## config.mk

```make
export PLATFORM = ihp-sg13g2
export DESIGN_NAME = rr_arbiter_4
export DESIGN_NICKNAME = d
export VERILOG_FILES = /design/src/rtl/rr_arbiter_4.sv
export SDC_FILE = /design/constraint.sdc
export NUM_CORES = 1
export LEC_CHECK = 0
export BUFFER_PORTS_ARGS = -buffer_cell sg13g2_buf_2
export CAP_MARGIN = 20
export CORE_AREA = 20 20 83 86
export CTS_BUF_LIST = sg13g2_buf_8
export CTS_CLUSTER_DIAMETER = 80
export CTS_CLUSTER_SIZE = 4
export DETAILED_ROUTE_END_ITERATION = 12
export DIE_AREA = 0 0 103 106
export PLACE_DENSITY = 0.59
export SLEW_MARGIN = 5
export SYNTH_ARGS = -nofsm -noshare
export SYNTH_HDL_FRONTEND = slang
export SYNTH_SLANG_ARGS = --single-unit
```

## constraint.sdc

```tcl
create_clock -name clk -period 2.5 [get_ports clk]
set_input_delay 0 -clock clk [delete_from_list [all_inputs] [get_ports clk]]
set_output_delay 0 -clock clk [all_outputs]
set_load 0.03 [all_outputs]
```

## src/rtl/rr_arbiter_4.sv

```systemverilog
// Four-requester round-robin arbiter: registered one-hot grant, zero-bubble handoff.
// Optional hold-time preemption is compiled in when RR_ARB_TIMEOUT_EN is defined.
module rr_arbiter_4 #(
    parameter int unsigned TIMEOUT_CYCLES = 16
) (
    input  logic       clk,
    input  logic       rst_n,
    input  logic [3:0] req,
    output logic [3:0] gnt,
    output logic [1:0] gnt_idx,
    output logic       gnt_valid,
    output logic       preempt
);
    typedef enum logic {
        IDLE  = 1'b0,
        GRANT = 1'b1
    } state_t;

    state_t     state, state_nxt;
    logic [1:0] last_idx, last_nxt, idx_nxt;
    logic [3:0] gnt_nxt;
    logic       new_grant;
    logic       timeout;
    logic [2:0] pick_any, pick_other;

    if (TIMEOUT_CYCLES < 2 || TIMEOUT_CYCLES > 255) begin : g_bad_timeout
        $error("rr_arbiter_4: TIMEOUT_CYCLES must be within 2..255");
    end

    // Returns {found, index}: first set bit of mask searching from last+1, wrapping.
    function automatic logic [2:0] rr_pick(input logic [3:0] mask, input logic [1:0] last);
        logic [2:0] result;
        logic [1:0] cand;
        result = 3'b000;
        // Walk from lowest to highest priority so the last hit is the winner.
        for (int k = 4; k >= 1; k--) begin
            cand = last + 2'(k);
            if (mask[cand]) result = {1'b1, cand};
        end
        return result;
    endfunction

    assign gnt_valid = (state == GRANT);

    always_comb begin
        // NOTE: every output of this block gets a default first, so no path can infer a latch.
        state_nxt  = state;
        idx_nxt    = gnt_idx;
        last_nxt   = last_idx;
        new_grant  = 1'b0;
        pick_any   = rr_pick(req, last_idx);
        // The current owner is masked so a release or preemption never re-grants itself.
        pick_other = rr_pick(req & ~(4'b0001 << gnt_idx), last_idx);

        unique case (state)
            IDLE: begin
                if (pick_any[2]) begin
                    state_nxt = GRANT;
                    idx_nxt   = pick_any[1:0];
                    new_grant = 1'b1;
                end
            end
            GRANT: begin
                if (!req[gnt_idx] || timeout) begin
                    if (pick_other[2]) begin
                        idx_nxt   = pick_other[1:0];
                        new_grant = 1'b1;
                    end else if (!req[gnt_idx]) begin
                        state_nxt = IDLE;
                        idx_nxt   = 2'd0;
                    end
                end
            end
            default: state_nxt = IDLE;
        endcase

        if (new_grant) last_nxt = idx_nxt;
        gnt_nxt = (state_nxt == GRANT) ? (4'b0001 << idx_nxt) : 4'b0000;
    end

    always_ff @(posedge clk) begin
        // NOTE: sequential state uses non-blocking assignments so every register samples pre-edge values.
        if (!rst_n) begin
            state    <= IDLE;
            gnt      <= 4'b0000;
            gnt_idx  <= 2'd0;
            last_idx <= 2'd3;
        end else begin
            state    <= state_nxt;
            gnt      <= gnt_nxt;
            gnt_idx  <= idx_nxt;
            last_idx <= last_nxt;
        end
    end

`ifdef RR_ARB_TIMEOUT_EN
    localparam logic [7:0] HOLD_MAX = 8'(TIMEOUT_CYCLES - 1);

    logic [7:0] hold_cnt;
    logic       preempt_q;

    assign timeout = (hold_cnt == HOLD_MAX);
    assign preempt = preempt_q;

    always_ff @(posedge clk) begin
        if (!rst_n) begin
            hold_cnt  <= 8'd0;
            preempt_q <= 1'b0;
        end else begin
            // A new grant while the owner still requests can only be a timeout handoff.
            preempt_q <= new_grant && (state == GRANT) && req[gnt_idx];
            if (new_grant) begin
                hold_cnt <= 8'd0;
            end else if (state == GRANT && !timeout) begin
                hold_cnt <= hold_cnt + 8'd1;
            end
        end
    end
`else
    assign timeout = 1'b0;
    assign preempt = 1'b0;
`endif

endmodule

```

==> impl_metrics.csv, run 1 <==
group,metric,value,unit
worst_setup_path,critPathMaxFanout,8,
synthesis,synth-seq-area-share,0.287,
route,viasPerCell,6.15,
final_layout,final_cell_count_no_fill,138,
min_path,hold_class,"input port to register",
clock_tree,clk-insertion-delay-late,0.12,ns
timing,worstMarginPinSlew,0.271,ns
die,start_util,0.407,
worst_setup_path,crit_buf_inv,1,
final_layout,syn_to_final_growth,10.4,%
placement,gp_congestion,0.468,
timing,finalSetupViolCount,0,
clock_tree,postCtsSetupBuffers,0,
die,dieHeight,106,µm
route,totalWireLength,2790,µm
placement,portBuffers,12,
timing,whs,0.0821,ns
synthesis,synth_cell_types,34,
final_layout,most-common-layout-cells,"buf_2, o21ai_1",
global_routing,grt_pass1_vias,810,
timing,drv_slew,0,
global_routing,grt_max_degree,9,
timing,rsz0062_at_grt,"no",
placement,pre_cts_slack,1.00,ns
die,nWellTaps,0,
synthesis,ys.flop_type,"dfrbpq_1",
synthesis,yosys.area.top_type,"dfrbpq_1",
route,wl_metal2,1550,µm
die,core_area,0.00377,mm²
timing,fin_ws,0.994,ns
power_and_ir_drop,vdd_drop_max,0.00285,V
synthesis,synth.yosys.warnings,1,
power_and_ir_drop,p_per_area,288,mW/mm²
synthesis,syn_avg_cell_area,13.6,µm²
synthesis,syn_inst,113,
synthesis,yosysTopAreaCellShare,0.287,
route,wl_metal3,1130,µm
worst_setup_path,crit_chain,"buf_1 > mux2_1 > nand2b_1 > a221oi_1 > a21oi_1 > nor4_2 > and3_1",
worst_setup_path,start_kind,"register",
route,drt_first_pass_iters,4,
die,die_width,103,µm
timing,finClkSkew,0.00107,ns
worst_setup_path,worstRegToRegCells,7,
global_routing,grt_use_total,0.0375,
die,pin_count,14,
route,num_vias,849,
clock_tree,cts.sink_count,9,
clock_tree,cts_tree,"done",
worst_setup_path,worstSetupPathType,"register to register",
clock_tree,h-tree-depth,1,
die,num_rows,16,
clock_tree,cts_buffers,3,
worst_setup_path,crit_arrival,1.51,ns
worst_setup_path,required,2.50,ns
route,drc,0,
clock_tree,clk_pin_slew,0.02,ns
global_routing,grt_overflow,0,
route,wl_metal4,114,µm
clock_tree,clock_path_buffers,2,
route,post_drt_wl_per_cell,20.2,µm
status,outcome,"finished, final reports clean",
route,antenna_left,0,
final_layout,fillers,251,
clock_tree,root_buffer,"buf_8",
clock_tree,cts_resized,0,
timing,drv_fanout,0,
final_layout,drive_above_1_share,0.159,
timing,setup_tns,0,ns
worst_setup_path,cp.depth,7,
synthesis,netlist_top_cells_area,"dfrbpq_1, o21ai_1, a21oi_1, nand2b_1, buf_8",
worst_setup_path,critical_path.top_delay_family,"simple AND/OR/NAND/NOR gates",
final_layout,nets,145,
flow_run,drv_cap,0,
final_layout,layout_commonest_cell,"buf_2",
power_and_ir_drop,p_leak,134,nW
synthesis,synth-seq-cells,9,
global_routing,grt_pass1_wl,4770,µm
global_routing,antenna_found_initial,0,
placement,hpwl,2290,µm
final_layout,insertedDiodeCount,0,
worst_setup_path,crit_path_top_delay_cell,"dfrbpq_1",
timing,period_minus_slack,1.51,ns
worst_setup_path,crit_path_max_incr_delay,0.24,ns
timing,slew_headroom,0.892,
placement,placed_cells,134,
timing,final-hold-violation-count,0,
timing,period_share,0.602,
synthesis,syn_area,0.00153,mm²
timing,max_freq,0.664,GHz
route,dr.first_iter.drc_count,63,
worst_setup_path,end_kind,"register",
min_path,whs_path_depth,3,
clock_tree,hold_buffers,0,
die,die-area,0.0109,mm²
[stage by stage]
step | area (µm²) | power, W | util
after floorplan | 1590 | 0.000346 | -
after global placement | 1620 | 0.000363 | 0.429
after detailed placement | 1620 | 0.000363 | 0.429
after CTS | 1690 | 0.000489 | 0.449
after global routing | 1690 | 0.000512 | 0.449
final | 1690 | 0.000487 | 0.449
[cell usage after synthesis (2+ instances only)]
cell type   n
a21oi_1     9
nor4_2      2
a221oi_1    4
buf_1       2
nor2b_1     3
nand3_1     6
and2_1      4
nand2b_1    9
buf_2       2
nor4_1      2
and3_1      2
buf_8       3
dfrbpq_1    9
inv_1       8
o21ai_1    11
mux2_1      2
nor2_1      9
a22oi_1     2
a21o_1      2
or2_1       2
nor3_1      7
[sequential cells by signal, indices dropped and copies added, names as in the netlist]
name / count
gnt_idx: 2
gnt: 4
last_idx: 2
gnt_valid: 1
[where the power goes]
group / internal [W] / switching [W]
Combinational: 0.0000566 / 0.0000786
Sequential: 0.000217 / 0.0000113
Clock: 0.0000893 / 0.0000347
Total: 0.000363 / 0.000125
[cell type report]
type | instances | area [µm²] | area share
multi-input combinational | 85 | 880 | 0.519
tie | 10 | 72.6 | 0.0428
timing repair buffer | 21 | 174 | 0.103
inverter | 9 | 50.8 | 0.0300
sequential | 9 | 441 | 0.260
clock inverter | 1 | 5.44 | 0.00321
clock buffer | 3 | 70.8 | 0.0418
[worst register-to-register path: stages, from the launching register on]
cell,delay [ns]
dfrbpq_1,0.24
buf_1,0.19
mux2_1,0.21
nand2b_1,0.10
a221oi_1,0.13
a21oi_1,0.11
nor4_2,0.23
and3_1,0.17
[kinds of logic (layout without fill, tap and decap cells)]
kind of cell	Yosys count	after routing	synth area share
DFF	9	9	0.287
other	2	10	0.00946
AOI/OAI and AO/OA	28	28	0.187
and+or+nand+nor	54	54	0.350
muxes	3	3	0.0366
buffers and inverters	17	34	0.130
[final timing paths]
kind,slack [ns],to,from
worst max-delay path,0.99,gnt[0],gnt_idx[0]
worst min-delay path,0.08,gnt[1],rst_n
worst max register to register,0.99,gnt[0],gnt_idx[0]
worst min register to register,0.38,last_idx[1],last_idx[1]
[metal layers]
layer   vias to the layer above  track usage  part of all wire
Metal4                        0            0             0.041
Metal1                      444            -                 -
Metal2                      375        0.108              0.56
Metal3                       30       0.0507              0.40
Metal5                        -            0                 0
No activity file was read; power rests on OpenSTA's default activity.
==> run 2: changes to the inputs <==
Settings changed: ABC_AREA set to 1, PLACE_DENSITY 0.59 to 0.58.
Clock period 2.5 ns to 1.4 ns, I/O delays scaled along.
==> impl_metrics.csv, run 2 <==
group,metric,value,unit
final_layout,final_cell_count_no_fill,160,
die,dieHeight,106,µm
route,dr.max_layer_used,"Metal4",
timing,finClkSkew,0.00147,ns
final_layout,syn_to_final_growth,15.5,%
synthesis,ys.flop_type,"dfrbpq_1",
final_layout,most-common-layout-cells,"nand2_1, nor2_1, buf_2, inv_1, nand2_2",
clock_tree,cts.sink_count,9,
synthesis,synth-seq-cells,9,
route,post_drt_wl_per_cell,17.9,µm
die,nWellTaps,0,
clock_tree,cts_buffers,3,
die,num_rows,16,
global_routing,grt_use_total,0.0388,
timing,setup_tns,0,ns
placement,placed_cells,156,
route,dr.first_iter.drc_count,75,
min_path,hold_class,"input port to register",
final_layout,largest_reg_flops,4,
route,wl_metal3,1220,µm
final_layout,insertedDiodeCount,0,
timing,rsz0062_at_grt,"no",
die,die_width,103,µm
die,die-area,0.0109,mm²
clock_tree,h-tree-depth,1,
synthesis,syn_area,0.00151,mm²
die,start_util,0.401,
worst_setup_path,start_kind,"register",
synthesis,yosysTopAreaCellShare,0.291,
final_layout,fillers,266,
timing,period_minus_slack,1.22,ns
synthesis,yosysMostFrequentCell,"nand2_1",
clock_tree,clk-insertion-delay-late,0.12,ns
final_layout,layout_commonest_cell,"nand2_1",
timing,max_freq,0.817,GHz
clock_tree,root_buffer,"buf_8",
synthesis,syn_avg_cell_area,11.0,µm²
route,antenna_left,0,
power_and_ir_drop,p_per_area,965,mW/mm²
global_routing,grt_max_degree,9,
synthesis,synth-seq-area-share,0.291,
final_layout,nets,167,
final_layout,drive_above_1_share,0.288,
placement,hpwl,2420,µm
route,totalWireLength,2870,µm
route,wl_metal2,1600,µm
synthesis,synth_common_cells,"nand2_1, nor2_1, inv_1, nand2_2, dfrbpq_1",
global_routing,antenna_found_initial,0,
timing,slew_headroom,0.923,
die,core_area,0.00377,mm²
global_routing,grt_overflow,0,
worst_setup_path,end_kind,"register",
power_and_ir_drop,vdd_drop_max,0.00632,V
global_routing,grt_pass1_wl,4800,µm
timing,drv_slew,0,
final_layout,fin_util,0.463,
timing,period_share,0.874,
timing,worstMarginPinSlew,0.193,ns
final_layout,largest_register,"gnt",
clock_tree,clock_path_buffers,2,
worst_setup_path,crit_arrival,1.22,ns
timing,final-hold-violation-count,0,
placement,portBuffers,12,
route,num_vias,835,
synthesis,netlist_top_cells_area,"dfrbpq_1, nand2_1, nor2_1, nand2_2, nand3_1",
route,drc,0,
clock_tree,clk_pin_slew,0.02,ns
status,outcome,"finished, final reports clean",
worst_setup_path,critPathMaxFanout,8,
final_layout,top_regs,"gnt x4, gnt_idx x2, last_idx x2",
worst_setup_path,worstSetupPathType,"register to register",
clock_tree,postCtsSetupBuffers,0,
synthesis,syn_inst,137,
synthesis,synth.yosys.warnings,1,
route,wl_metal4,51,µm
global_routing,grt_pass1_vias,836,
die,pin_count,14,
placement,gp_congestion,0.481,
worst_setup_path,required,1.40,ns
timing,finalSetupViolCount,0,
power_and_ir_drop,p_leak,129,nW
route,viasPerCell,5.22,
route,drt_first_pass_iters,4,
clock_tree,cts_tree,"done",
synthesis,synth_cell_types,22,
timing,drv_fanout,0,
flow_run,drv_cap,0,
synthesis,yosys.area.top_type,"dfrbpq_1",
## run 2: changes by cell type in the layout (fill, tap and decap cells not counted), moves of 4 or more
cell / change
buf_1: -9
nor2_2: +7
nor2_1: +9
nand2b_1: -8
nand2_2: +12
a221oi_1: -4
nand2_1: +37
nor3_1: -5
## run 2: cell type report
type	count	area (µm²)	area share
clock buffers	3	70.8	0.0405
clock inverters	1	5.44	0.00312
inverters	16	99.8	0.0571
multi-input cells	108	934	0.535
flip-flops and latches	9	446	0.255
tie cells	10	72.6	0.0415
repair buffers	13	118	0.0675
## run 2: metrics by stage
stage               cell area, µm²  power (W)  hold WS [ns]  worst slack [ns]
floorplan                     1570    0.00124        0.0868             0.240
global placement              1660    0.00144         0.167             0.126
detailed placement            1660    0.00144         0.169             0.139
CTS                           1730    0.00168        0.0393             0.123
global route                  1750    0.00183        0.0418            0.0162
finish                        1750    0.00169        0.0413             0.176
## run 2: cells by family (layout without fill, tap and decap cells)
kind of cell	Yosys count	after routing	synth area share
flops	9	9	0.291
buf+inv	18	33	0.0863
simple gates	92	92	0.512
other cells	2	10	0.00959
compound gates	16	16	0.101
## run 2: worst paths after layout
| kind | slack (ns) | startpoint | end | cells after the start |
|---|---|---|---|---|
| worst max-delay path | 0.18 | gnt_idx[1] | last_idx[1] | 9 |
| worst max register to register | 0.18 | gnt_idx[1] | last_idx[1] | 9 |
| worst min register to register | 0.38 | last_idx[1] | last_idx[1] | 2 |
| worst min-delay path | 0.04 | rst_n | last_idx[1] | 2 |
## run 2: where the power goes
| group | switching [W] | internal [W] |
|---|---|---|
| logic | 0.000572 | 0.000315 |
| clock network | 0.0000688 | 0.000160 |
| registers | 0.0000771 | 0.000494 |
| total | 0.000717 | 0.000968 |
## run 2: repair_timing
| item | in CTS | in global routing |
|---|---|---|
| resized for setup | 0 | 5 |
| setup endpoints to repair | 0 | 4 |
| hold buffers | 0 | 0 |
## run 2: critical path, stage by stage (launching register included)
cell and delay, ns:
dfrbpq_1 0.27, inv_2 0.07, nand2_2 0.05, o21ai_1 0.10, nor2_1 0.11, nand2_1 0.09, a21o_1 0.13, o21ai_1 0.09
nand2b_1 0.12, nand3_1 0.07
## run 2: per-layer routing
metal | global-route usage | vias up
Metal5 | 0 | -
Metal2 | 0.0998 | 355
Metal3 | 0.0612 | 13
Metal4 | 0 | 0
Metal1 | - | 467
==> run 3: changes to the inputs <==
Settings changed: CTS_BUF_LIST sg13g2_buf_8 to unset, SKIP_CTS_REPAIR_TIMING set to 1.
==> impl_metrics.csv, run 3 (same netlist as run 2, synthesis figures left out) <==
group,metric,value,unit
power_and_ir_drop,switching_share,0.454,
worst_setup_path,crit_chain,"inv_2 > nand2_1 > o21ai_1 > nor2_1 > nand2_1 > a21o_1 > o21ai_1 > nand2b_1 > nand3_1",
global_routing,antenna_found_initial,0,
power_and_ir_drop,p_per_area,906,mW/mm²
die,die_width,103,µm
die,num_rows,16,
worst_setup_path,start_kind,"register",
worst_setup_path,crit_buf_inv,1,
worst_setup_path,rrSetupSlack,0.14,ns
global_routing,grt_pass1_wl,4840,µm
power_and_ir_drop,vdd_drop_max,0.00630,V
worst_setup_path,worstSetupPathType,"register to register",
timing,drv_slew,0,
timing,finClkSkew,0.00716,ns
final_layout,largest_reg_flops,4,
route,wl_metal4,36,µm
timing,whs,0.291,ns
clock_tree,h-tree-depth,1,
die,dieHeight,106,µm
route,wl_metal3,1230,µm
power_and_ir_drop,p_leak,129,nW
final_layout,layout_commonest_cell,"nand2_1",
timing,worstMarginPinSlew,0.195,ns
route,dr.first_iter.drc_count,79,
clock_tree,cts.sink_count,9,
route,num_vias,835,
final_layout,nets,168,
global_routing,grt_use_total,0.0393,
timing,rsz0062_at_grt,"no",
timing,setup_tns,0,ns
route,dr.max_layer_used,"Metal4",
worst_setup_path,critical_path.top_delay_family,"simple AND/OR/NAND/NOR gates",
route,drc,0,
final_layout,syn_to_final_growth,13.4,%
worst_setup_path,required,1.45,ns
timing,slew_headroom,0.922,
power_and_ir_drop,p_int,0.000850,W
worst_setup_path,crit_arrival,1.30,ns
final_layout,drive_above_1_share,0.280,
clock_tree,cts_tree,"done",
flow_run,drv_cap,0,
route,drt_first_pass_iters,4,
die,nWellTaps,0,
timing,final-hold-violation-count,0,
min_path,hold_class,"input port to register",
power_and_ir_drop,combinationalPowerShare,0.570,
final_layout,most-common-layout-cells,"nand2_1, nor2_1, buf_2, inv_1, nand2_2",
power_and_ir_drop,pwr-share-seq,0.364,
route,viasPerCell,5.19,
clock_tree,clock_path_buffers,2,
worst_setup_path,crit_path_top_delay_cell,"dfrbpq_1",
route,post_drt_wl_per_cell,18.1,µm
clock_tree,clk-insertion-delay-late,0.16,ns
clock_tree,root_buffer,"buf_2",
die,start_util,0.401,
final_layout,largest_register,"gnt",
final_layout,insertedDiodeCount,0,
timing,period_share,0.899,
clock_tree,clk_pin_slew,0.06,ns
worst_setup_path,critPathMaxFanout,8,
placement,gp_congestion,0.481,
final_layout,top_regs,"gnt x4, gnt_idx x2, last_idx x2",
status,outcome,"finished, final reports clean",
clock_tree,cts_buffers,3,
route,wl_metal2,1650,µm
timing,drv_fanout,0,
timing,max_freq,0.795,GHz
route,antenna_left,0,
global_routing,grt_max_degree,9,
worst_setup_path,end_kind,"register",
global_routing,grt_pass1_vias,835,
timing,period_minus_slack,1.26,ns
placement,portBuffers,12,
die,die-area,0.0109,mm²
timing,finalSetupViolCount,0,
global_routing,grt_overflow,0,
die,core_area,0.00377,mm²
route,totalWireLength,2910,µm
power_and_ir_drop,switchingPower,0.000706,W
die,pin_count,14,
placement,hpwl,2420,µm
power_and_ir_drop,clock_power_share,0.066,
worst_setup_path,crit_path_max_incr_delay,0.29,ns
==> run 3: final timing paths <==
kind,start,end,cells after the start
worst max-delay path,gnt_idx[1],last_idx[1],9
worst max register to register,gnt_idx[1],last_idx[1],9
worst min-delay path,req[3],gnt_idx[0],7
worst min register to register,last_idx[1],last_idx[1],2
==> run 3: cell type report <==
cell class | count | area, µm²
timing repair buffer | 14 | 134
sequential | 9 | 446
clock buffer | 3 | 27.2
clock inverter | 1 | 5.44
tie | 10 | 72.6
multi-input combinational | 108 | 931
inverter | 16 | 99.8
fill | 268 | 2060
==> run 3: tightest hold or removal path, delay by kind of cell <==
family / cells / cell delay (ns)
AO/OA/AOI/OAI: 1 / 0.06
buffers and inverters: 1 / 0.08
AND/OR/NAND/NOR: 5 / 0.27
==> run 3: per-layer routing <==
layer	vias up	GRT usage
Metal5	-	0
Metal4	0	0
Metal3	14	0.0612
Metal2	352	0.102
Metal1	469	-
==> run 3: power by group through the flow <==
stage | sequential (W) | clock (W) | combinational, W
after global routing | 0.000576 | 0.000116 | 0.000998
after floorplan | 0.000612 | 0 | 0.000632
after detailed placement | 0.000562 | 0 | 0.000880
final | 0.000566 | 0.000103 | 0.000887
after CTS | 0.000556 | 0.000106 | 0.000882
after global placement | 0.000563 | 0 | 0.000876
==> run 3: through the flow <==
step | worst slack [ns] | std cells | area [µm²] | total power (W) | utilization
final | 0.142 | 161 | 1720 | 0.00156 | 0.455
after global routing | 0.00401 | 161 | 1720 | 0.00169 | 0.455
after CTS | 0.104 | 160 | 1690 | 0.00154 | 0.448
after detailed placement | 0.139 | 156 | 1660 | 0.00144 | 0.439
after global placement | 0.126 | 156 | 1660 | 0.00144 | 0.439
after floorplan | 0.240 | 145 | 1570 | 0.00124 | -
